<file path="config.mk">
export PLATFORM = ihp-sg13g2
export DESIGN_NAME = cambus_gen
export DESIGN_NICKNAME = d
export VERILOG_FILES = /design/src/rtl/cambus_pkg.sv /design/src/rtl/cambus_timing.sv /design/src/rtl/cambus_gen.sv
export SDC_FILE = /design/constraint.sdc
export NUM_CORES = 1
export LEC_CHECK = 0
export ABC_AREA = 1
export BUFFER_PORTS_ARGS = -buffer_cell sg13g2_buf_4
export CAP_MARGIN = 20
export CORE_ASPECT_RATIO = 1.2
export CORE_MARGIN = 22
export CORE_UTILIZATION = 43
export DETAILED_ROUTE_END_ITERATION = 8
export GPL_ROUTABILITY_DRIVEN = 0
export PLACE_DENSITY = 0.71
export SYNTH_ARGS = -nofsm -noshare
export SYNTH_HDL_FRONTEND = slang
export SYNTH_SLANG_ARGS = --single-unit
</file>
<file path="constraint.sdc">
create_clock -name clk -period 3.09 [get_ports clk]
set_input_delay 0.1545 -clock clk [delete_from_list [all_inputs] [get_ports clk]]
set_output_delay 0.1545 -clock clk [all_outputs]
set_load 0.05 [all_outputs]
</file>
<file path="src/rtl/cambus_pkg.sv">
// rtl/cambus_pkg.sv - shared cambus constants, timing defaults and state enum
package cambus_pkg;

  localparam int PIX_W = 12;
  localparam int CNT_W = 9;

  localparam int DEF_CLK_DIV     = 4;
  localparam int DEF_H_ACTIVE    = 320;
  localparam int DEF_H_TOTAL     = 400;
  localparam int DEF_HSYNC_LEN   = 32;
  localparam int DEF_V_ACTIVE    = 256;
  localparam int DEF_V_TOTAL     = 262;
  localparam int DEF_VSYNC_LINES = 3;

  typedef enum logic {
    ST_IDLE = 1'b0,
    ST_RUN  = 1'b1
  } cam_state_e;

  // Line 0 is blank; visible lines are 1..v_active.
  function automatic logic is_visible(input logic [CNT_W-1:0] h,
                                      input logic [CNT_W-1:0] v,
                                      input logic [CNT_W-1:0] h_active,
                                      input logic [CNT_W-1:0] v_active);
    return (h < h_active) && (v != '0) && (v <= v_active);
  endfunction

endpackage

</file>
<file path="src/rtl/cambus_timing.sv">
// rtl/cambus_timing.sv - pixel clock divider and h/v position counters
module cambus_timing
  import cambus_pkg::*;
#(
  parameter int CLK_DIV = DEF_CLK_DIV,
  parameter int H_TOTAL = DEF_H_TOTAL,
  parameter int V_TOTAL = DEF_V_TOTAL
) (
  input  logic             clk,
  input  logic             rst,
  input  logic             advance,
  output logic             tick,
  output logic             cam_clk,
  output logic [CNT_W-1:0] h_next,
  output logic [CNT_W-1:0] v_next,
  output logic             v_wrap
);

  localparam int DIV_W = $clog2(CLK_DIV);
  localparam logic [DIV_W-1:0] DIV_LAST = DIV_W'(CLK_DIV - 1);
  localparam logic [DIV_W-1:0] DIV_HALF = DIV_W'(CLK_DIV / 2);
  localparam logic [CNT_W-1:0] H_LAST   = CNT_W'(H_TOTAL - 1);
  localparam logic [CNT_W-1:0] V_LAST   = CNT_W'(V_TOTAL - 1);

  logic [DIV_W-1:0] div_cnt;
  logic [DIV_W-1:0] div_nxt;
  logic [CNT_W-1:0] h_cnt;
  logic [CNT_W-1:0] v_cnt;
  logic             h_wrap;

  assign tick    = (div_cnt == DIV_LAST);
  assign div_nxt = tick ? '0 : div_cnt + 1'b1;
  assign h_wrap  = (h_cnt == H_LAST);
  assign v_wrap  = h_wrap && (v_cnt == V_LAST);
  assign h_next  = h_wrap ? '0 : h_cnt + 1'b1;
  assign v_next  = v_wrap ? '0 : (h_wrap ? v_cnt + 1'b1 : v_cnt);

  // cam_clk is registered from the next divider value so it mirrors div_cnt exactly.
  always_ff @(posedge clk or posedge rst) begin
    if (rst) begin
      div_cnt <= '0;
      cam_clk <= 1'b0;
      h_cnt   <= '0;
      v_cnt   <= '0;
    end else begin
      div_cnt <= div_nxt;
      cam_clk <= (div_nxt >= DIV_HALF);
      if (tick && advance) begin
        h_cnt <= h_next;
        v_cnt <= v_next;
      end
    end
  end

endmodule

</file>
<file path="src/rtl/cambus_gen.sv">
// rtl/cambus_gen.sv - camera bus transmitter; CAMBUS_GEN_TEST_PATTERN_EN enables the internal test pattern
module cambus_gen
  import cambus_pkg::*;
#(
  parameter int CLK_DIV     = DEF_CLK_DIV,
  parameter int H_ACTIVE    = DEF_H_ACTIVE,
  parameter int H_TOTAL     = DEF_H_TOTAL,
  parameter int HSYNC_LEN   = DEF_HSYNC_LEN,
  parameter int V_ACTIVE    = DEF_V_ACTIVE,
  parameter int V_TOTAL     = DEF_V_TOTAL,
  parameter int VSYNC_LINES = DEF_VSYNC_LINES
) (
  input  logic             clk,
  input  logic             rst,
  input  logic             enable,
  input  logic [PIX_W-1:0] pix_data,
  input  logic             pix_valid,
  output logic             pix_ready,
  input  logic             show_test_pattern,
  input  logic             underflow_clr,
  output logic             cam_clk,
  output logic [PIX_W-1:0] cam_pixel,
  output logic             cam_hsync,
  output logic             cam_vsync,
  output logic             frame_start,
  output logic             underflow
);

  localparam logic [CNT_W-1:0] H_ACT_C = CNT_W'(H_ACTIVE);
  localparam logic [CNT_W-1:0] V_ACT_C = CNT_W'(V_ACTIVE);
  localparam logic [CNT_W-1:0] HSYNC_C = CNT_W'(HSYNC_LEN);
  localparam logic [CNT_W-1:0] VSYNC_C = CNT_W'(VSYNC_LINES);

  cam_state_e       state;
  cam_state_e       state_nxt;
  logic             tick;
  logic             v_wrap;
  logic             run;
  logic [CNT_W-1:0] h_next;
  logic [CNT_W-1:0] v_next;
  logic             pattern_sel;
  logic             launch;
  logic             stop;
  logic             launch_vis;
  logic             launch_first;
  logic [CNT_W-1:0] launch_h;
  logic [CNT_W-1:0] launch_v;
  logic [PIX_W-1:0] pattern_pix;

`ifdef CAMBUS_GEN_TEST_PATTERN_EN
  assign pattern_sel = show_test_pattern;
`else
  logic unused_show_test_pattern;
  assign unused_show_test_pattern = show_test_pattern;
  assign pattern_sel = 1'b0;
`endif

  assign run = (state == ST_RUN);

  cambus_timing #(
    .CLK_DIV (CLK_DIV),
    .H_TOTAL (H_TOTAL),
    .V_TOTAL (V_TOTAL)
  ) u_timing (
    .clk     (clk),
    .rst     (rst),
    .advance (run),
    .tick    (tick),
    .cam_clk (cam_clk),
    .h_next  (h_next),
    .v_next  (v_next),
    .v_wrap  (v_wrap)
  );

  always_ff @(posedge clk or posedge rst) begin
    if (rst) state <= ST_IDLE;
    else     state <= state_nxt;
  end

  // enable is only looked at on a frame boundary, so frames are never cut short.
  always_comb begin
    state_nxt = state;
    case (state)
      ST_IDLE: if (tick && enable) state_nxt = ST_RUN;
      ST_RUN:  if (tick && v_wrap && !enable) state_nxt = ST_IDLE;
      default: state_nxt = ST_IDLE;
    endcase
  end

  always_comb begin
    launch   = 1'b0;
    stop     = 1'b0;
    launch_h = '0;
    launch_v = '0;
    case (state)
      ST_IDLE: launch = tick && enable;
      ST_RUN: begin
        launch_h = h_next;
        launch_v = v_next;
        if (tick) begin
          if (v_wrap && !enable) stop = 1'b1;
          else                   launch = 1'b1;
        end
      end
      default: ;
    endcase
    launch_vis   = is_visible(launch_h, launch_v, H_ACT_C, V_ACT_C);
    pix_ready    = launch && launch_vis && !pattern_sel;
    launch_first = launch && (launch_h == '0) && (launch_v == '0);
    pattern_pix  = {launch_v[5:0], launch_h[5:0]};
  end

  always_ff @(posedge clk or posedge rst) begin
    if (rst) begin
      cam_pixel   <= '0;
      cam_hsync   <= 1'b0;
      cam_vsync   <= 1'b0;
      frame_start <= 1'b0;
      underflow   <= 1'b0;
    end else begin
      frame_start <= launch_first;
      if (launch) begin
        cam_hsync <= (launch_h < HSYNC_C);
        cam_vsync <= (launch_v < VSYNC_C);
        if (!launch_vis)     cam_pixel <= '0;
        else if (pattern_sel) cam_pixel <= pattern_pix;
        else if (pix_valid)  cam_pixel <= pix_data;
        else                 cam_pixel <= '0;
      end else if (stop) begin
        cam_hsync <= 1'b0;
        cam_vsync <= 1'b0;
        cam_pixel <= '0;
      end
      // A new starvation event takes priority over a clear in the same cycle.
      underflow <= (pix_ready && !pix_valid) || (underflow && !underflow_clr);
    end
  end

endmodule

</file>
==> results.rst, run 1 <==
.. list-table::
   :header-rows: 1

   * - Metric
     - Value
   * - Status
     - completed
   * - Number of buffers added on ports
     - 34
   * - Commonest cells in the synthesized netlist
     - nand2_1 (50), dfrbpq_1 (37), nor2_1 (20), a21oi_1 (18), nand4_1 (18)
   * - Antenna cell count
     - 0
   * - Leakage dissipation
     - 246.1 nW
   * - Largest fanout of any net on the critical path
     - 7
   * - Fin nets
     - 291
   * - FILL cells
     - 445
   * - Type of the worst setup path
     - flip-flop to output pin
   * - RSZ-0062 raised after global routing
     - false
   * - Master cell of the clock root buffer
     - buf_4
   * - Number of unique standard cell types used by synthesis
     - 26
   * - Setup slack on the worst flop-to-flop path
     - 1.08 ns
   * - Avg Cell Area, Syn
     - 15.57 um2
   * - CP Capture Type
     - output pin
   * - Final hold violations
     - 0
   * - TritonCTS clock tree
     - built
   * - Post-synth top flop
     - dfrbpq_1
   * - Sinks on the clock net
     - 37
   * - Hold depth
     - 3
   * - Startpoint of the lowest-slack register-to-register path
     - u_timing.h_cnt[0]$_DFFE_PP0P_
   * - Share of cells above drive strength 1
     - 21.53%
   * - First-pass GRT wire length
     - 9727 um
   * - Top-level port count
     - 36
   * - Maximum clock frequency
     - 455.4 MHz
   * - Gr ovfl total
     - 0
   * - Max-slew violation count
     - 0
   * - Cell type with the highest aggregate area in the netlist
     - dfrbpq_1
   * - Yosys warning count
     - 1
   * - Aggregate global-route resource usage
     - 5.039%
   * - Number of synthesized register bits
     - 37
   * - Pins over their fanout limit
     - 0
   * - Clk pin slew, worst setup/hold paths
     - 0.04 ns
   * - Die Ht
     - 142.4 um
   * - Num CTS Buffers
     - 9
   * - Final critical-path required period
     - 2.196 ns
   * - Summed negative setup slack over all endpoints
     - 0 ns
   * - Hold_sp
     - pix_data[11]
   * - Die area
     - 0.01795 mm2
   * - Ratio of total power to cell area
     - 213.4 mW/mm2
   * - Cells taking the most area after synthesis
     - dfrbpq_1 (52%), nand2_1 (10%), nand4_1 (5.6%)
   * - Routed WL
     - 6078 um
   * - Worst-case clock skew
     - 0.003353 ns
   * - Via count
     - 1563
   * - Setup-failing EPs final
     - 0
   * - Area of the core region
     - 0.007711 mm2
   * - Most frequent cell after synthesis
     - nand2_1
   * - Area share of the largest cell type after synthesis
     - 52.19%
   * - Required time of the worst setup path
     - 2.94 ns
   * - Number of iterations in the first detailed-routing pass
     - 4
   * - Net Count, Synth
     - 241
   * - Relative max-transition margin
     - 87.55%
   * - Insertion delay of the later-clocked pin in the worst-skew pair
     - 0.23 ns
   * - Max_cap viols
     - 0
   * - Multi-input gate area
     - 0.001446 mm2
   * - Data arrival time of the critical path
     - 2.04 ns
   * - Worst-case vdd ir drop
     - 0.002143 V
   * - Setup bufs post-CTS
     - 0
   * - Dpl hpwl
     - 4812 um
   * - Mapped Cells
     - 223
   * - Min setup slack post-route
     - 0.8942 ns
   * - Initial antenna violation count
     - 0
   * - Total of hold buffers inserted after clock tree synthesis
     - 0
   * - Min-delay worst type
     - input port to flip-flop
   * - Antenna Violating Nets Remaining
     - 0
   * - Worst Setup Slack post-DPL
     - 1.084 ns
   * - Initial detailed-routing violation count
     - 146
   * - Worst hold endpoint
     - cam_pixel[11]$_DFFE_PP0P_
   * - Number of H-tree levels
     - 3
   * - Maximum number of pins on one net before global-route repair
     - 9
   * - # Taps
     - 0
   * - Initial standard-cell utilization of the core
     - 45.04%
   * - Number of cell instances on the worst register-to-register path
     - 15
   * - Area used by sequential logic in the layout
     - 0.001813 mm2
   * - Buffers from clock root to sink, at most
     - 2
   * - Number of global-route vias before repair
     - 1636
   * - Row count
     - 25
   * - Post-cts sizing count
     - 0
   * - Share of synthesized area occupied by flip-flops and latches
     - 52.19%
   * - Startpoint type of the worst setup path
     - flip-flop
   * - Die width
     - 126.0 um
   * - Average wire length per cell after detail routing
     - 22.18 um
   * - Drc violations
     - 0
   * - Drt via density
     - 5.704
   * - Area delta synth->final
     - 18.13%
   * - Transition at the pin with the smallest max-transition slack
     - 0.3121 ns
   * - Period Utilization, post-route
     - 71.06%
   * - Terminus of the critical flop-to-flop path
     - cam_pixel[0]$_DFFE_PP0P_
   * - Netlist Area Pre-Place
     - 0.003473 mm2
[area by class of cell]
cell class | count | share of cell area [%]
clock inverter | 3 | 0.3981
multi-input combinational | 159 | 35.25
inverter | 18 | 2.477
clock buffer | 9 | 3.184
sequential | 37 | 44.18
timing repair buffer | 48 | 14.51
[worst max-delay path, stage by stage (launching register included)]
cell and delay [ns]:
dfrbpq_1 0.22, nand2_2 0.07, nor2_2 0.09, nand2_1 0.14, inv_2 0.06, nand4_1 0.27
nand3_1 0.17, nand3_1 0.14, o21ai_1 0.15, inv_1 0.06, a21oi_2 0.07, nand2_2 0.05
nand2_2 0.07, nand2_1 0.08, inv_1 0.05, buf_4 0.12
[where the power goes]
| group | internal, mW | switching (mW) |
|---|---|---|
| clock | 0.109 | 0.110 |
| sequential | 0.635 | 0 |
| combinational | 0.0110 | 0.00900 |
[layout by cell type (no fill, tap or decap), drive strengths merged]
cell    netlist  layout
a21o          1       1
nor2b         3       3
dfrbpq       37      37
and2          1       1
nand4        18      18
nor4          3       3
nor3          2       2
a21oi        19      19
o21ai         9       9
nand3b        1       1
nor2         23      23
xnor2         5       5
nand2        58      58
nand2b        5       5
inv          18      21
xor2          4       4
nand3         7       7
buf           9      57
[how the worst max path moves through the flow]
stage	startpoint	slack, ns	end
after detailed placement	u_timing.h_cnt[0]$_DFFE_PP0P_	1.08	cam_pixel[0]$_DFFE_PP0P_
after floorplan	u_timing.h_cnt[0]$_DFFE_PP0P_	1.42	pix_ready
after global routing	u_timing.h_cnt[6]$_DFFE_PP0P_	0.62	pix_ready
final	u_timing.h_cnt[0]$_DFFE_PP0P_	0.89	pix_ready
after CTS	u_timing.h_cnt[0]$_DFFE_PP0P_	0.88	pix_ready
after global placement	u_timing.h_cnt[6]$_DFFE_PP0P_	1.13	cam_pixel[4]$_DFFE_PP0P_
[sequential cells by signal, indices dropped and copies added, names as in the netlist]
register and flops:
cam_hsync 1, cam_pixel 12, cam_vsync 1, frame_start 1
run 1, u_timing.cam_clk 1, u_timing.div_cnt 1, u_timing.h_cnt 9
u_timing.v_cnt 9, underflow 1
[layer usage]
layer	part of all wire [%]	up-vias	GRT usage, %	wire [um]
Metal5	0.12	-	0	7
Metal4	2.6	2	0	155
Metal1	-	862	-	-
Metal2	61	673	14.54	3697
Metal3	36	26	6.689	2217
[through the flow]
stage | util [%] | cells | hold slack [ns] | instance area [um2] | total power, mW
finish | 53.20 | 274 | 0.09149 | 4102 | 0.8753
global route | 53.20 | 274 | 0.07606 | 4102 | 0.8997
CTS | 53.20 | 274 | 0.08173 | 4102 | 0.8807
detailed placement | 51.29 | 262 | 0.2639 | 3955 | 0.6632
global placement | 51.29 | 262 | 0.2595 | 3955 | 0.6628
floorplan | - | 223 | 0.2478 | 3473 | 0.6500
[kinds of logic after synthesis]
group	count (synthesis)	share of synthesized area (%)
AOI/OAI and AO/OA	29	7.837
xor gates and xnor gates	9	3.762
buffers and inverters	27	6.165
DFF	37	52.19
and+or+nand+nor	121	30.04
No activity file was read; power rests on OpenSTA's default activity.
==> run 2, diff against run 1 <==
--- a/config.mk
+++ b/config.mk
@@ -5,7 +5,7 @@
 export SDC_FILE = /design/constraint.sdc
 export NUM_CORES = 1
 export LEC_CHECK = 0
-export ABC_AREA = 1
+export ABC_AREA = 0
 export BUFFER_PORTS_ARGS = -buffer_cell sg13g2_buf_4
 export CAP_MARGIN = 20
 export CORE_ASPECT_RATIO = 1.2
@@ -13,7 +13,7 @@
 export CORE_UTILIZATION = 43
 export DETAILED_ROUTE_END_ITERATION = 8
 export GPL_ROUTABILITY_DRIVEN = 0
-export PLACE_DENSITY = 0.71
+export PLACE_DENSITY = 0.73
 export SYNTH_ARGS = -nofsm -noshare
 export SYNTH_HDL_FRONTEND = slang
 export SYNTH_SLANG_ARGS = --single-unit
==> constraint.sdc (replaced) <==
create_clock -name clk -period 1.78 [get_ports clk]
set_input_delay 0.089 -clock clk [delete_from_list [all_inputs] [get_ports clk]]
set_output_delay 0.089 -clock clk [all_outputs]
set_load 0.05 [all_outputs]
==> run 2 against run 1 <==
First-iteration DRC count shrank 27%. Register-to-register slack lost 0.96 ns. Synthesized cell count shrank 1.3%. Final cell count grew 3.6%. Critical path depth shrank 6. Clock power grew 75%.
==> results.rst, run 2 <==
.. list-table::
   :header-rows: 1

   * - Metric
     - Value
   * - Cells taking the most area after synthesis
     - dfrbpq_1 (49%), o21ai_1 (7.3%), nand2_1 (5.9%)
   * - Number of iterations in the first detailed-routing pass
     - 4 (unchanged)
   * - Clk pin slew, worst setup/hold paths
     - 0.05 ns (about the same)
   * - Number of unique standard cell types used by synthesis
     - 34 (+31%)
   * - Netlist Area Pre-Place
     - 0.003720 mm2 (+7.1%)
   * - Relative max-transition margin
     - 85.19% (-2.4 points)
   * - Clock power frac
     - 25.3% (+0.2 points)
   * - Maximum clock frequency
     - 587.7 MHz
   * - Ratio of total power to cell area
     - 342.8 mW/mm2 (+61%)
   * - Aggregate global-route resource usage
     - 5.318% (+0.28 points)
   * - Psw
     - 0.2112 mW (+77%)
   * - Drc violations
     - 0 (unchanged)
   * - Yosys warning count
     - 1 (unchanged)
   * - Delay contributed by the slowest stage of the critical path
     - 0.25 ns (-0.02 ns)
   * - Setup-failing EPs final
     - 0 (unchanged)
   * - Total of hold buffers inserted after clock tree synthesis
     - 0 (unchanged)
   * - Insertion delay of the later-clocked pin in the worst-skew pair
     - 0.23 ns (about the same)
   * - Number of global-route vias before repair
     - 1801 (+10%)
   * - Worst path slowest cell
     - dfrbpq_1
   * - Cell with the most instances on the worst path
     - nand3_1
   * - Antenna Violating Nets Remaining
     - 0 (unchanged)
   * - Die Ht
     - 145.9 um (+2.4%)
   * - Transition at the pin with the smallest max-transition slack
     - 0.3714 ns (+0.05932 ns)
   * - Dpl cells
     - 262 (unchanged)
   * - Sinks on the clock net
     - 37 (unchanged)
   * - Initial antenna violation count
     - 0 (unchanged)
   * - Cell type with the highest aggregate area in the netlist
     - dfrbpq_1
   * - Crit-path cells
     - nor3_2 -> buf_2 -> buf_1 -> nand3_1 -> o21ai_1 -> a21o_1 -> nand3_1 -> a21oi_2 -> buf_8
   * - Internal power summed over all cells
     - 1.313 mW (+74%)
   * - Required time of the worst setup path
     - 1.69 ns (-1.25 ns)
   * - Routed length on Metal2
     - 3705 um (+0.22%)
   * - Summed area of non-filler cells in the final layout
     - 0.004445 mm2 (+8.4%)
   * - Startpoint of the lowest-slack register-to-register path
     - u_timing.h_cnt[4]$_DFFE_PP0P_
   * - Gr ovfl total
     - 0 (unchanged)
   * - Status
     - completed
   * - Most common cell after layout, fill and taps aside
     - buf_4
   * - Critical Path Sink
     - pix_ready
   * - Startpoint type of the worst setup path
     - flip-flop
   * - Largest fanout of any net on the critical path
     - 8 (+1)
   * - Period Utilization, post-route
     - 95.59%
   * - Min setup slack post-route
     - 0.07847 ns (-0.8158 ns)
   * - Number of buffers added on ports
     - 34 (unchanged)
   * - Post-synth top flop
     - dfrbpq_1
   * - Maximum number of pins on one net before global-route repair
     - 9 (unchanged)
   * - Setup slack on the worst flop-to-flop path
     - 0.12 ns (-0.96 ns)
   * - Logic gate share of total power
     - 2.4% (about the same)
   * - # Taps
     - 0 (unchanged)
   * - Worst-case clock skew
     - 0.006303 ns (+0.002950 ns)
   * - Most frequent cell after synthesis
     - dfrbpq_1
   * - Avg Cell Area, Syn
     - 16.91 um2 (+8.6%)
   * - Pins over their fanout limit
     - 0 (unchanged)
   * - Mapped Cells
     - 220 (-1.3%)
   * - Die width
     - 128.9 um (+2.3%)
   * - Row count
     - 26 (+4.0%)
   * - Largest registers in the final layout
     - cam_pixel: 12 flops, u_timing.h_cnt: 9 flops, u_timing.v_cnt: 9 flops
   * - Max_cap viols
     - 0 (unchanged)
   * - First-pass GRT wire length
     - 10970 um (+13%)
   * - Final non-filler cell total
     - 284 (+3.6%)
   * - Commonest cells in the synthesized netlist
     - dfrbpq_1 (37), nand2_1 (30), o21ai_1 (30), nand4_1 (19)
   * - Worst Setup Slack post-DPL
     - 0.1679 ns (-0.9159 ns)
   * - Overall power consumption
     - 1.524 mW (+74%)
   * - Flip-flop count of the largest register, all copies and words added
     - 12 (unchanged)
   * - Initial detailed-routing violation count
     - 107 (-27%)
   * - Average wire length per cell after detail routing
     - 24.60 um (+11%)
   * - Final hold violations
     - 0 (unchanged)
   * - Dpl hpwl
     - 5397 um (+12%)
   * - Highest-count cells in the layout ignoring fill and taps
     - buf_4 (42), dfrbpq_1 (36), nand2_1 (30), o21ai_1 (30), buf_1 (28)
   * - Switching power share of the total
     - 13.86% (+0.25 points)
   * - Area of the core region
     - 0.008303 mm2 (+7.7%)
   * - Placed inst area
     - 0.004206 mm2 (+6.3%)
   * - TritonCTS clock tree
     - built
   * - Area share of the largest cell type after synthesis
     - 48.73% (-3.5 points)
   * - Data arrival time of the critical path
     - 1.61 ns (-0.43 ns)
   * - Number of cell instances on the worst register-to-register path
     - 9 (-6)
   * - Leakage dissipation
     - 265.4 nW (+7.9%)
   * - Share of cells above drive strength 1
     - 20.07% (-1.5 points)
   * - Num CTS Buffers
     - 9 (unchanged)
   * - Type of the worst setup path
     - flip-flop to output pin
   * - Min-delay worst type
     - input port to flip-flop
   * - Net Count, Synth
     - 238 (-1.2%)
   * - Master cell of the clock root buffer
     - buf_4
   * - Worst setup path startpoint
     - u_timing.h_cnt[4]$_DFFE_PP0P_
   * - Die area
     - 0.01880 mm2 (+4.7%)
   * - Routed Metal4 length
     - 165 um (+6.5%)
   * - Metal3 wire length
     - 3114 um (+40%)
   * - Buffers from clock root to sink, at most
     - 2 (unchanged)
   * - Fin nets
     - 301 (+3.4%)
   * - Initial standard-cell utilization of the core
     - 44.80% (-0.24 points)
   * - Final critical-path required period
     - 1.702 ns
   * - Antenna cell count
     - 0 (unchanged)
   * - Seq pwr share
     - 72.4% (-0.2 points)
   * - Share of synthesized area occupied by flip-flops and latches
     - 48.73% (-3.5 points)
   * - Most flops, register
     - cam_pixel
   * - Terminus of the critical flop-to-flop path
     - cam_pixel[11]$_DFFE_PP0P_
   * - Number of synthesized register bits
     - 37 (unchanged)
   * - Routed WL
     - 6985 um (+15%)
   * - Via count
     - 1818 (+16%)
   * - Worst-case vdd ir drop
     - 0.002063 V (-3.7%)
   * - Drt via density
     - 6.401 (+12%)
   * - Max-slew violation count
     - 0 (unchanged)
   * - Top-level port count
     - 36 (unchanged)
   * - Area delta synth->final
     - 19.51%
   * - CP Capture Type
     - output pin
   * - Number of H-tree levels
     - 3 (unchanged)
-- run 2: cell type report --
cell class	count	area, um2
Clock buffer	9	130.6
Clock inverter	3	16.33
Fill cell	475	3857
Inverter	8	43.55
Multi-Input combinational cell	161	1684
Sequential cell	37	1814
Timing Repair Buffer	66	756.6
-- run 2: cells by family after synthesis --
kind of cell,Yosys count,synth area share [%]
AO/OA/AOI/OAI,49,13.46
XOR/XNOR,14,5.464
buffers and inverters,22,6.146
flip-flops,37,48.73
multiplexers,1,0.4878
AND/OR/NAND/NOR,97,25.71
-- run 2: worst min-delay path by stage --
stage | from | to | depth (start not counted)
global route | pix_data[2] | cam_pixel[2]$_DFFE_PP0P_ | 3
detailed placement | pix_data[5] | cam_pixel[5]$_DFFE_PP0P_ | 3
floorplan | pix_valid | cam_pixel[10]$_DFFE_PP0P_ | 2
finish | pix_data[5] | cam_pixel[5]$_DFFE_PP0P_ | 3
CTS | pix_data[5] | cam_pixel[5]$_DFFE_PP0P_ | 3
global placement | pix_data[2] | cam_pixel[2]$_DFFE_PP0P_ | 3
-- run 2: what timing repair did --
| action | 4_1_cts | 5_1_grt |
|---|---|---|
| resized for setup | 0 | 5 |
| setup endpoints to repair | 0 | 1 |
| setup buffers | 0 | 10 |
-- run 2: power by group through the flow --
stage | logic, mW | clock network, mW | registers (mW)
after floorplan | 0.0110 | 0 | 1.12
after global placement | 0.0361 | 0 | 1.12
after detailed placement | 0.0366 | 0 | 1.12
after CTS | 0.0367 | 0.396 | 1.10
after global routing | 0.0389 | 0.422 | 1.10
final | 0.0361 | 0.385 | 1.10
-- run 2: layer usage --
layer	GRT usage, %	part of all wire [%]	vias up
Metal1	-	-	951
Metal3	8.236	45	31
Metal2	13.45	53	836
Metal5	0	0	-
Metal4	0.1228	2.4	0
-- run 2: through the flow --
stage	hold slack [ns]	util [%]	setup TNS, ns
3_3_place_gp	0.2691	50.66	0
3_5_place_dp	0.2740	50.66	0
5_1_grt	0.02953	53.54	-0.08174
2_1_floorplan	0.1993	-	0
6_report	0.04260	53.54	0
4_1_cts	0.03151	52.43	0
-- run 2: worst max-delay path: cells and delay by family, from the launching register on --
kind | cells | cell delay [ns]
flops | 1 | 0.25
buf+inv | 3 | 0.31
compound gates | 3 | 0.39
simple gates | 3 | 0.42
==> run 3, diff against run 2 <==
--- a/config.mk
+++ b/config.mk
@@ -8,12 +8,14 @@
 export ABC_AREA = 0
 export BUFFER_PORTS_ARGS = -buffer_cell sg13g2_buf_4
 export CAP_MARGIN = 20
+export CELL_PAD_IN_SITES_DETAIL_PLACEMENT = 0
+export CELL_PAD_IN_SITES_GLOBAL_PLACEMENT = 1
 export CORE_ASPECT_RATIO = 1.2
 export CORE_MARGIN = 22
-export CORE_UTILIZATION = 43
+export CORE_UTILIZATION = 41
 export DETAILED_ROUTE_END_ITERATION = 8
 export GPL_ROUTABILITY_DRIVEN = 0
-export PLACE_DENSITY = 0.73
+export PLACE_DENSITY = 0.84
 export SYNTH_ARGS = -nofsm -noshare
 export SYNTH_HDL_FRONTEND = slang
 export SYNTH_SLANG_ARGS = --single-unit
==> run 3 against run 2 <==
Cell area up 1.6%. Critical path depth down 1. Combinational power rose by 2%. Critical endpoint unchanged. Largest power group unchanged.
==> results.rst, run 3 (same netlist as run 2, synthesis figures left out) <==
.. list-table::
   :header-rows: 1

   * - Metric
     - Value
   * - Crit-path cells
     - and4_2 -> buf_2 -> nand4_1 -> o21ai_1 -> a21o_1 -> nand3_1 -> a21oi_2 -> buf_8
   * - Setup-failing EPs final
     - 0 (unchanged)
   * - Final core occ
     - 51.19% (-2.3 points)
   * - Highest-count cells in the layout ignoring fill and taps
     - buf_4 (43), dfrbpq_1 (34), nand2_1 (30), o21ai_1 (30), buf_1 (26)
   * - Gr ovfl total
     - 0 (unchanged)
   * - Antenna cell count
     - 0 (unchanged)
   * - Pins over their fanout limit
     - 0 (unchanged)
   * - First-pass GRT wire length
     - 11230 um (+2.4%)
   * - Clock power frac
     - 25.1% (-0.2 points)
   * - Summed negative setup slack over all endpoints
     - 0 ns (unchanged)
   * - Buffers from clock root to sink, at most
     - 2 (unchanged)
   * - Drt via density
     - 6.300 (-1.6%)
   * - Routed WL
     - 7109 um (+1.8%)
   * - Die width
     - 131.0 um (+1.6%)
   * - Placed inst area
     - 0.004253 mm2 (+1.1%)
   * - Number of H-tree levels
     - 3 (unchanged)
   * - Logic gate share of total power
     - 2.4% (about the same)
   * - Largest fanout of any net on the critical path
     - 4 (-4)
   * - Initial detailed-routing violation count
     - 66 (-38%)
   * - # Taps
     - 0 (unchanged)
   * - Aggregate global-route resource usage
     - 5.207% (-0.11 points)
   * - TritonCTS clock tree
     - built
   * - Psw
     - 0.2090 mW (-1.0%)
   * - Ratio of total power to cell area
     - 337.3 mW/mm2 (-1.6%)
   * - Max-slew violation count
     - 0 (unchanged)
   * - Area delta synth->final
     - 21.37%
   * - Maximum clock frequency
     - 585.0 MHz (-0.45%)
   * - CP Capture Type
     - output pin
   * - Via count
     - 1808 (-0.55%)
   * - Top delay family on crit path
     - compound AO/OA/AOI/OAI gates
   * - Overall power consumption
     - 1.523 mW (about the same)
   * - Number of buffers added on ports
     - 34 (unchanged)
   * - Type of the worst setup path
     - flip-flop to output pin
   * - Final critical-path required period
     - 1.709 ns (+0.007755 ns)
   * - Worst path slowest cell
     - o21ai_1
   * - Top-level port count
     - 36 (unchanged)
   * - Master cell of the clock root buffer
     - buf_4
   * - Flip-flop count of the largest register, all copies and words added
     - 12 (unchanged)
   * - Sinks on the clock net
     - 37 (unchanged)
   * - Drc violations
     - 0 (unchanged)
   * - Transition at the pin with the smallest max-transition slack
     - 0.3633 ns (-0.008101 ns)
   * - Internal power summed over all cells
     - 1.313 mW (about the same)
   * - Initial antenna violation count
     - 0 (unchanged)
   * - Status
     - completed
   * - Data arrival time of the critical path
     - 1.62 ns (about the same)
   * - Min setup slack post-route
     - 0.07071 ns (-0.007755 ns)
   * - Leakage dissipation
     - 291.5 nW (+9.8%)
   * - Relative max-transition margin
     - 85.51% (+0.32 points)
   * - Initial standard-cell utilization of the core
     - 42.18% (-2.6 points)
   * - Share of cells above drive strength 1
     - 22.30% (+2.2 points)
   * - Seq pwr share
     - 72.5% (about the same)
   * - Max_cap viols
     - 0 (unchanged)
   * - Maximum number of pins on one net before global-route repair
     - 9 (unchanged)
   * - Most common cell after layout, fill and taps aside
     - buf_4
   * - Antenna Violating Nets Remaining
     - 0 (unchanged)
   * - Area of the core region
     - 0.008818 mm2 (+6.2%)
   * - Worst-case clock skew
     - 0.004615 ns (-0.001689 ns)
   * - Insertion delay of the later-clocked pin in the worst-skew pair
     - 0.23 ns (about the same)
   * - Die Ht
     - 148.3 um (+1.7%)
   * - Clk pin slew, worst setup/hold paths
     - 0.04 ns (about the same)
   * - Summed area of non-filler cells in the final layout
     - 0.004514 mm2 (+1.6%)
   * - Row count
     - 27 (+3.8%)
   * - Worst-case vdd ir drop
     - 0.002977 V (+44%)
   * - Number of iterations in the first detailed-routing pass
     - 4 (unchanged)
   * - Most flops, register
     - cam_pixel
   * - Min-delay worst type
     - input port to flip-flop
   * - Average wire length per cell after detail routing
     - 24.77 um (+0.71%)
   * - Fin nets
     - 304 (+1.0%)
   * - Switching power share of the total
     - 13.73% (-0.13 points)
   * - Delay contributed by the slowest stage of the critical path
     - 0.23 ns (-0.02 ns)
   * - Worst Setup Slack post-DPL
     - 0.1765 ns (+0.008635 ns)
   * - Number of global-route vias before repair
     - 1792 (-0.50%)
   * - Final hold violations
     - 0 (unchanged)
   * - Required time of the worst setup path
     - 1.69 ns (about the same)
   * - Largest registers in the final layout
     - cam_pixel: 12 flops, u_timing.h_cnt: 9 flops, u_timing.v_cnt: 9 flops
   * - Startpoint type of the worst setup path
     - flip-flop
   * - Period Utilization, post-route
     - 96.03% (+0.44 points)
   * - Dpl hpwl
     - 5513 um (+2.2%)
   * - Number of buffers and inverters on the critical path
     - 2 (-1)
   * - Num CTS Buffers
     - 9 (unchanged)
   * - Die area
     - 0.01943 mm2 (+3.3%)
## run 3: tightest hold or removal path: cells and delay by family
family                 cells  cell delay [ns]
buffers and inverters      1             0.06
AO/OA/AOI/OAI              1             0.05
AND/OR/NAND/NOR            1             0.04
## run 3: layout make-up
type | instances | area (um2)
Timing Repair Buffer | 69 | 821.9
Sequential cell | 37 | 1818
Inverter | 8 | 43.55
Clock inverter | 3 | 16.33
Fill cell | 527 | 4304
Multi-Input combinational cell | 161 | 1684
Clock buffer | 9 | 130.6
## run 3: final timing paths
path | start | slack (ns) | cells past startpoint | endpoint
max | u_timing.h_cnt[3]$_DFFE_PP0P_ | 0.07 | 8 | pix_ready
min | pix_data[2] | 0.04 | 3 | cam_pixel[2]$_DFFE_PP0P_
max reg2reg | u_timing.h_cnt[3]$_DFFE_PP0P_ | 0.10 | 10 | cam_pixel[4]$_DFFE_PP0P_
min reg2reg | cam_pixel[2]$_DFFE_PP0P_ | 0.28 | 2 | cam_pixel[2]$_DFFE_PP0P_
max in group asynchronous | rst | 1.13 | 4 | cam_pixel[8]$_DFFE_PP0P_
min in group asynchronous | rst | 0.12 | 2 | u_timing.v_cnt[5]$_DFFE_PP0P_
## run 3: what timing repair did
action / in CTS / in global routing
hold buffers: 0 / 0
pin swaps: 2 / 3
resized for setup: 0 / 9
endpoints found under the setup margin: 1 / 1
setup buffers: 2 / 9
## run 3: metal layers
layer | part of all wire (%) | vias up | routed length [um] | GRT usage [%]
Metal1 | - | 958 | - | -
Metal2 | 56 | 827 | 3995 | 13.91
Metal3 | 42 | 23 | 2993 | 7.685
Metal4 | 1.7 | 0 | 120 | 0.09794
Metal5 | 0 | - | 0 | 0
## run 3: power by group through the flow
stage | registers (mW) | logic [mW] | clock network (mW)
3_5_place_dp | 1.12 | 0.0373 | 0
5_1_grt | 1.10 | 0.0400 | 0.428
2_1_floorplan | 1.12 | 0.0110 | 0
6_report | 1.10 | 0.0369 | 0.382
4_1_cts | 1.10 | 0.0373 | 0.395
3_3_place_gp | 1.12 | 0.0368 | 0
## run 3: through the flow
| step | hold slack [ns] | instances |
|---|---|---|
| 2_1_floorplan | 0.1993 | 220 |
| 3_3_place_gp | 0.2702 | 264 |
| 3_5_place_dp | 0.2729 | 264 |
| 4_1_cts | 0.02808 | 278 |
| 5_1_grt | 0.01833 | 287 |
| 6_report | 0.03663 | 287 |
